$ cat src/rtl/sdm_audio_out_pkg.sv
// sdm_audio_out_pkg: shared widths, mid-scale value, FSM states and LFSR constants
`timescale 1ns/1ps
package sdm_audio_out_pkg;
    localparam int SAMPLE_W = 18;
    localparam logic [SAMPLE_W-1:0] MIDSCALE = 18'h20000;
    typedef enum logic [1:0] {IDLE, RUN, UNDERRUN} state_t;
    localparam logic [15:0] LFSR_SEED = 16'hACE1;
    localparam logic [15:0] LFSR_TAPS = 16'hB400;
endpackage

$ cat src/rtl/sdm_audio_out_mod1.sv
// sdm_mod1: first-order sigma-delta accumulator; SDM_DITHER_EN adds LFSR dither on its input
`timescale 1ns/1ps
module sdm_mod1
    import sdm_audio_out_pkg::*;
#(
    parameter int W = SAMPLE_W
) (
    input  logic         clk,
    input  logic         rst,
    input  logic [W-1:0] din,
    output logic         dout
);
    logic [W:0]   acc_q, acc_d;
    logic [W-1:0] mod_in;
`ifdef SDM_DITHER_EN
    localparam logic [W+1:0] MAXV = {2'b00, {W{1'b1}}};
    logic [15:0]  lfsr_q, lfsr_d;
    logic [W+1:0] dith, dith_m;
    // din + lfsr[3:0] - 8, clamped back into the unsigned sample range
    always_comb begin
        lfsr_d = {lfsr_q[14:0], ^(lfsr_q & LFSR_TAPS)};
        dith   = {2'b00, din} + (W+2)'(lfsr_q[3:0]);
        dith_m = dith - (W+2)'(8);
        mod_in = (dith < (W+2)'(8)) ? '0 : (dith_m > MAXV) ? '1 : dith_m[W-1:0];
    end
    always_ff @(posedge clk or negedge rst)
        if (!rst) lfsr_q <= LFSR_SEED;
        else      lfsr_q <= lfsr_d;
`else
    always_comb mod_in = din;
`endif
    always_comb acc_d = {1'b0, acc_q[W-1:0]} + {1'b0, mod_in};
    always_ff @(posedge clk or negedge rst)
        if (!rst) acc_q <= '0;
        else      acc_q <= acc_d;
    assign dout = acc_q[W];
endmodule

$ cat src/rtl/sdm_audio_out.sv
// sdm_audio_out: one-sample buffer, sample-rate divider, underrun FSM and 1-bit sigma-delta DAC.
// Define SDM_DITHER_EN to add LFSR dither ahead of the modulator.
`timescale 1ns/1ps
module sdm_audio_out #(
    parameter int SAMPLE_W = 18,
    parameter int TICK_DIV = 1024,
    parameter int UCNT_W   = 8
) (
    input  logic                clk,
    input  logic                rst,
    input  logic [SAMPLE_W-1:0] sample_in,
    input  logic                sample_valid,
    output logic                sample_ready,
    output logic                sample_tick,
    output logic                dac_out,
    output logic                underrun,
    output logic [UCNT_W-1:0]   underrun_count
);
    import sdm_audio_out_pkg::*;
    localparam int DIV_W = $clog2(TICK_DIV);
    localparam logic [DIV_W-1:0] DIV_LAST = DIV_W'(TICK_DIV - 1);
    localparam logic [SAMPLE_W-1:0] MID = SAMPLE_W'(MIDSCALE);
    logic [DIV_W-1:0]    div_q, div_d;
    logic                tick_q, tick_d;
    logic [SAMPLE_W-1:0] buf_q, buf_d, active_q, active_d;
    logic                full_q, full_d;
    logic [UCNT_W-1:0]   ucnt_q, ucnt_d;
    logic                accept;
    state_t              state_q, state_d;
    always_ff @(posedge clk or negedge rst)
        if (!rst) begin
            div_q    <= '0;
            tick_q   <= 1'b0;
            buf_q    <= '0;
            full_q   <= 1'b0;
            active_q <= MID;
            ucnt_q   <= '0;
            state_q  <= IDLE;
        end else begin
            div_q    <= div_d;
            tick_q   <= tick_d;
            buf_q    <= buf_d;
            full_q   <= full_d;
            active_q <= active_d;
            ucnt_q   <= ucnt_d;
            state_q  <= state_d;
        end
    // The tick sees the buffer as it was before any same-cycle accept
    always_comb begin
        div_d    = (div_q == DIV_LAST) ? '0 : div_q + 1'b1;
        tick_d   = (div_q == DIV_LAST);
        accept   = sample_valid && !full_q;
        state_d  = state_q;
        active_d = active_q;
        ucnt_d   = ucnt_q;
        full_d   = full_q;
        buf_d    = buf_q;
        if (tick_q) begin
            if (full_q) begin
                state_d  = RUN;
                active_d = buf_q;
                full_d   = 1'b0;
            end else if (state_q != IDLE) begin
                state_d = UNDERRUN;
                ucnt_d  = (&ucnt_q) ? ucnt_q : ucnt_q + 1'b1;
            end
        end
        if (accept) begin
            buf_d  = sample_in;
            full_d = 1'b1;
        end
    end
    sdm_mod1 #(.W(SAMPLE_W)) u_mod (
        .clk  (clk),
        .rst  (rst),
        .din  (active_q),
        .dout (dac_out)
    );
    assign sample_ready   = !full_q;
    assign sample_tick    = tick_q;
    assign underrun       = (state_q == UNDERRUN);
    assign underrun_count = ucnt_q;
endmodule

$ cat config.mk
export PLATFORM = asap7
export DESIGN_NAME = sdm_audio_out
export DESIGN_NICKNAME = d
export VERILOG_FILES = /design/src/rtl/sdm_audio_out_pkg.sv /design/src/rtl/sdm_audio_out_mod1.sv /design/src/rtl/sdm_audio_out.sv
export SDC_FILE = /design/constraint.sdc
export NUM_CORES = 1
export LEC_CHECK = 0
export ABC_AREA = 1
export ABC_CLOCK_PERIOD_IN_PS = 180
export BUFFER_PORTS_ARGS = -buffer_cell BUFx2_ASAP7_75t_R
export CORE_MARGIN = 0.5
export CORE_UTILIZATION = 45
export CORNER = BC
export CTS_CLUSTER_DIAMETER = 50
export DETAILED_ROUTE_END_ITERATION = 8
export PLACE_DENSITY_LB_ADDON = 0.05
export SETUP_SLACK_MARGIN = 2.0
export SLEW_MARGIN = 40
export SYNTH_ARGS = -nofsm -noshare
export SYNTH_HDL_FRONTEND = slang
export SYNTH_SLANG_ARGS = --single-unit
$ cat constraint.sdc
# times in ps, capacitances in fF
create_clock -name clk -period 180 [get_ports clk]
set_input_delay 18 -clock clk [delete_from_list [all_inputs] [get_ports clk]]
set_output_delay 18 -clock clk [all_outputs]
set_load 3 [all_outputs]
---- Word-level counts from Yosys, hierarchy flattened ----
Index checks and enable logic that the tools add are counted.
storage, ports and cells
  flip-flop bits (word level) ............. 77
  logic and storage cells ................. 29
operators by class
  add/subtract/negate cells ............... 3
  equality and inequality tests ........... 2
  multiplexer cells ....................... 5
  bitwise operators ....................... 2
  reductions and logical operators ........ 9
operators by type and width
  cell                   number
  $add 18x18->19         1
  $add 10x1->10 const B  1
  $eq 10x10->1 const B   1
  $mux 10                1
  $add 8x1->8 const B    1
  $reduce_and 8->1       1
  $reduce_bool 2->1      3
  $mux 2                 2
  $reduce_and 2->1       2
  $reduce_and 4->1       1
  $eq 2x2->1 const B     1
  $mux 1                 2
  $not 1->1              2
  $logic_and 1x1->1      1
  $logic_not 1->1        1

---- Longest topological paths before layout ----
  depth after elaboration ................. 3
  mapped depth ............................ 10
  mapped depth without buffers ............ 10

---- Hierarchy ----
A second synthesis with hierarchy kept.
second synthesis, totals
  cells, all modules ...................... 451
  area total of the unflattened synthesis .. 64.123 sq um
by module, submodules not included
  module         instances  cells each  area each (sq um)
  sdm_audio_out  1          234         37.281
  sdm_mod1       1          217         26.842

---- Least setup slack after synthesis ----
No wires, ideal clock.
  path kind ............................... register -> register
  start point ............................. register active_q[0]
  end point ............................... register u_mod.acc_q[12]
  setup time .............................. 14.7 ps
  data arrival time ....................... 184.3 ps
  required time ........................... 165.3 ps
  path slack .............................. -19.0 ps
  stages on the path, launching flop included .. 10
  cell sequence ........................... DFFASRHQNx1 -> NOR2x1 -> FAx1 -> INVx1 -> NAND2x1 -> AOI21x1 -> NAND2x1 -> AOI21x1 -> AOI21x1 -> XOR2x2
between the ends
  cells in the longest elaborated chain, start to end .. 1
RTL lines
  what                       RTL line                  source
  start, declared            sdm_audio_out.sv:25       logic [SAMPLE_W-1:0] buf_q, buf_d, active_q, active_d;
  start signal, assigned     sdm_audio_out.sv:44       active_q <= active_d;
  $add 18x18->19             sdm_audio_out_mod1.sv:32  always_comb acc_d = {1'b0, acc_q[W-1:0]} + {1'b0, mod_in};
  named net u_mod.acc_d[12]  sdm_audio_out_mod1.sv:13  logic [W:0] acc_q, acc_d;
  end signal, assigned       sdm_audio_out_mod1.sv:34  if (!rst) acc_q <= '0;
  end signal, assigned       sdm_audio_out_mod1.sv:35  else acc_q <= acc_d;
  end, declared              sdm_audio_out_mod1.sv:13
The timed path passes the listed nets, and every way through them passes these cells.
A chain may end at the register's enable or synchronous reset.

---- Worst setup path after layout ----
  start point ............................. register u_mod.acc_q[0]
  end point ............................... register u_mod.acc_q[12]
between the ends
  cells in the longest elaborated chain, start to end .. 1
RTL lines
  what                       RTL line
  $add 18x18->19             sdm_audio_out_mod1.sv:32
  named net u_mod.acc_d[12]  sdm_audio_out_mod1.sv:13
The timed path passes the listed nets, and every way through them passes these cells.

==> results.sh <==
export IMPL_seqPwrFrac_pct=45.0
export IMPL_drive_above_1_share_pct=36.7
export IMPL_cts_tree="done"
export IMPL_yosysMostFrequentCell="DFFASRHQNx1"
export IMPL_drc=0
export IMPL_drt_m2_wl_um=458
export IMPL_clock_latency_ps=48
export IMPL_criticalPathCategory="flip-flop to flip-flop"
export IMPL_path_cells="NOR2x1, FAx1, INVx1, NAND2x1, AOI21x1, NAND2x1, AOI21x1, AOI21x1, XOR2x2"
export IMPL_synth_cells_most_frequent="DFFASRHQNx1 (77), NOR2x1 (58), INVx1 (53)"
export IMPL_crit_family="flip-flops"
export IMPL_floorplan_die_area_sq_um=167
export IMPL_drv_slew=0
export IMPL_ys_ff_latch=77
export IMPL_skew_ps=3.05
export IMPL_yosysWarnings=1
export IMPL_wl_per_cell_um=1.43
export IMPL_drt_total_wl_mm=1.08
export IMPL_portBuffers=32
export IMPL_endpoint="u_mod.acc_q[12]$_DFF_PN0_"
export IMPL_yosysSeqAreaShare_pct=45.6
export IMPL_reg2reg_from="u_mod.acc_q[0]$_DFF_PN0_"
export IMPL_critPathMaxFanout=3
export IMPL_status="finished with violations"
export IMPL_cts_max_level=3
export IMPL_powerDensity_mw_per_mm2=14400
export IMPL_synthFlopType="DFFASRHQNx1"
export IMPL_synthesis_area_sq_um=64.1
export IMPL_worst_ep_required_time_ps=216
export IMPL_vias=4221
export IMPL_grt_overflow_total=0
export IMPL_avgSynthCellArea_sq_um=0.148
export IMPL_leakagePower_uw=0.0478
export IMPL_reg2reg_slack_ps=-11
export IMPL_antenna_cells=0
export IMPL_worstSetupStartpoint="u_mod.acc_q[0]$_DFF_PN0_"
export IMPL_grt_pass1_vias=4219
export IMPL_peakVddDrop_uv=5410
export IMPL_violations="setup timing"
export IMPL_clock_power_share_pct=41.2
export IMPL_min_path_type="input pin to async pin"
export IMPL_dr_pass1_iters=3
export IMPL_placed_cell_area_sq_um=77.6
export IMPL_postRouteAntennaNets=0
export IMPL_worst_slack_ps=-10.8
export IMPL_r2r_end="u_mod.acc_q[12]$_DFF_PN0_"
export IMPL_cp_num_buf_inv=1
export IMPL_fin_area_sq_um=84.2
export IMPL_route_m3_wl_um=542
export IMPL_core_sq_um=141
export IMPL_clkTransAtPathRegs_ps=19
export IMPL_clk_path_buf_depth=2
export IMPL_fp_dieH_um=12.9
export IMPL_synthCells=434
export IMPL_grtUsageTotal_pct=8.88
export IMPL_wl_m4_um=52
export IMPL_p_int_uw=827
export IMPL_ios=33
export IMPL_die_w_um=12.9
export IMPL_clock_fmax_mhz=5240
export IMPL_p_sw_share_pct=31.6
export IMPL_rsz0062_at_grt="yes"
export IMPL_cp_slowest_cell="DFFASRHQNx1"
export IMPL_finalCritPeriodShare_pct=106
export IMPL_synthTopCellsByArea="DFFASRHQNx1 (46%), NOR2x1 (7.9%), XOR2x2 (6.5%)"
export IMPL_row_count=44
export IMPL_p_switching_uw=383
export IMPL_tightest_slew_ps=84.4
export IMPL_netlist_cell_type_count=31
export IMPL_drv_cap=0
export IMPL_grt_pass1_wl_mm=1.85
export IMPL_hold_viol=0
export IMPL_synth_top_area_share_pct=45.6
export IMPL_final_setup_viol_count=11
export IMPL_place_gp_congestion=0.535
export IMPL_grt_max_degree=26
export IMPL_cts_buffers=9
export IMPL_start_kind="flip-flop"
export IMPL_nets=684
export IMPL_cts_sinks=77
export IMPL_cp_depth=9
export IMPL_slew_headroom_pct=73.6
export IMPL_cts_root_buf="BUFx4"
export IMPL_critPathMostFrequentCell="AOI21x1"
export IMPL_r2r_cells=9
export IMPL_p_comb_share_pct=13.8
export IMPL_critical_path_max_stage_delay_ps=46
export IMPL_start_util_pct=45.4
export IMPL_fin_crit_ps=191
export IMPL_hpwl_um=831
export IMPL_holdWs_ps=1.86
export IMPL_vias_per_cell=5.59
export IMPL_drtIter0Drc=84
export IMPL_yosysTopAreaCell="DFFASRHQNx1"
export IMPL_synthArstFlopShare_pct=100
export IMPL_crit_path_end_kind="flip-flop"
export IMPL_area_delta_synth_final_pct=31.3
export IMPL_worstPathArrival_ps=226
-- layer usage --
metal,track usage (%),vias up,share of wire [%]
M2,21.2,2334,42
M5,3.19,0,2.5
M1,-,1730,-
M3,17.3,128,50
M4,1.96,29,4.8
M6,0,0,0
M7,0,-,0
-- flip-flops by register name, summed over array words and instances, names as in the netlist --
name and count:
state_q 2, sample_tick 1, u_mod.acc_q 19, underrun_count 8
div_q 10, full_q 1, buf_q 18, active_q 18
-- worst min path at each step --
stage	startpoint	end	depth (start not counted)
5_1_grt	sample_in[0]	buf_q[0]$_DFFE_PN0P_	4
3_3_place_gp	rst	u_mod.acc_q[13]$_DFF_PN0_	1
3_5_place_dp	rst	u_mod.acc_q[13]$_DFF_PN0_	1
4_1_cts	rst	active_q[17]$_DFFE_PN1P_	4
2_1_floorplan	rst	active_q[17]$_DFFE_PN1P_	0
6_report	rst	active_q[17]$_DFFE_PN1P_	4
-- layout by cell type, fill, tap and decap left out --
cell type,n
DFFASRHQNx1,77
AND2x2,6
OA21x2,4
CKINVDCx5p33,1
AOI211x1,1
BUFx12,3
OR2x2,2
INVx2,7
XOR2x2,26
INVx3,4
NOR2x1,57
BUFx3,72
OAI21x1,32
XNOR2x2,13
FAx1,1
AO21x1,46
MAJx2,1
NAND3x1,3
AOI21x1,25
INVx1,51
OR4x1,1
TIEHIx1,77
BUFx4,9
BUFx6f,5
AO21x2,2
NOR2x2,7
NAND2x1,40
OR3x1,1
BUFx2,72
NOR3x1,1
AND4x1,1
XOR2x1,5
AND2x4,1
AND3x1,3
AO31x2,1
AND3x2,1
NAND2x2,6
INVx5,2
-- cell families (layout without fill, tap and decap cells) --
logic type      after synthesis  count (layout)  share of synthesized area (%)
simple gates                130             130                           19.2
flops                        77              77                           45.6
xor+xnor                     44              44                           11.1
compound gates              111             111                           18.2
fa+ha+maj                     2               2                          0.523
buf+inv                      69             226                           5.30
other cells                   1              77                         0.0683
-- power groups by stage --
stage	clock (uW)	combinational [uW]	sequential, uW
after CTS	506	166	545
final	498	167	545
after floorplan	0	112	552
after global placement	0	145	558
after global routing	526	177	548
after detailed placement	0	147	558
-- worst reg2reg max path: cells and delay by family, from the launching register on --
| kind | cells | stage delay [ps] |
|---|---|---|
| AOI/OAI and AO/OA | 3 | 34 |
| xor gates and xnor gates | 1 | 24 |
| adders and majority gates | 1 | 22 |
| buffers and inverters | 1 | 13 |
| DFF | 1 | 46 |
| and+or+nand+nor | 3 | 39 |
-- per-stage QoR --
step / setup slack, ps / util (%) / power [uW] / TNS, ps / cells
6_report: -10.8 / 59.6 / 1210 / -45.7 / 755
5_1_grt: -22.6 / 59.6 / 1250 / -162 / 755
4_1_cts: -13.1 / 59.2 / 1220 / -69.0 / 749
3_5_place_dp: -14.1 / 55.0 / 705 / -55.3 / 687
3_3_place_gp: -11.0 / 55.0 / 703 / -28.1 / 687
2_1_floorplan: -18.3 / - / 664 / -63.8 / 510
-- timing repair --
item                                    4_1_cts  5_1_grt
pin swaps                                    17        5
hold buffers                                 40        0
setup buffers                                 6        6
resized for setup                             6        3
endpoints found under the setup margin       18       21
endpoints found under the hold margin        35        0
-- area by class of cell --
cell class | instances | area, sq um
multi-input cells | 287 | 31.7
inverters | 61 | 2.86
fillers | 759 | 57.0
repair buffers | 149 | 12.3
flip-flops and latches | 77 | 29.2
tie cells | 77 | 3.37
well taps | 88 | 2.57
clock buffers | 12 | 1.62
clock inverters | 4 | 0.598
(Power assumes the default switching activity.)
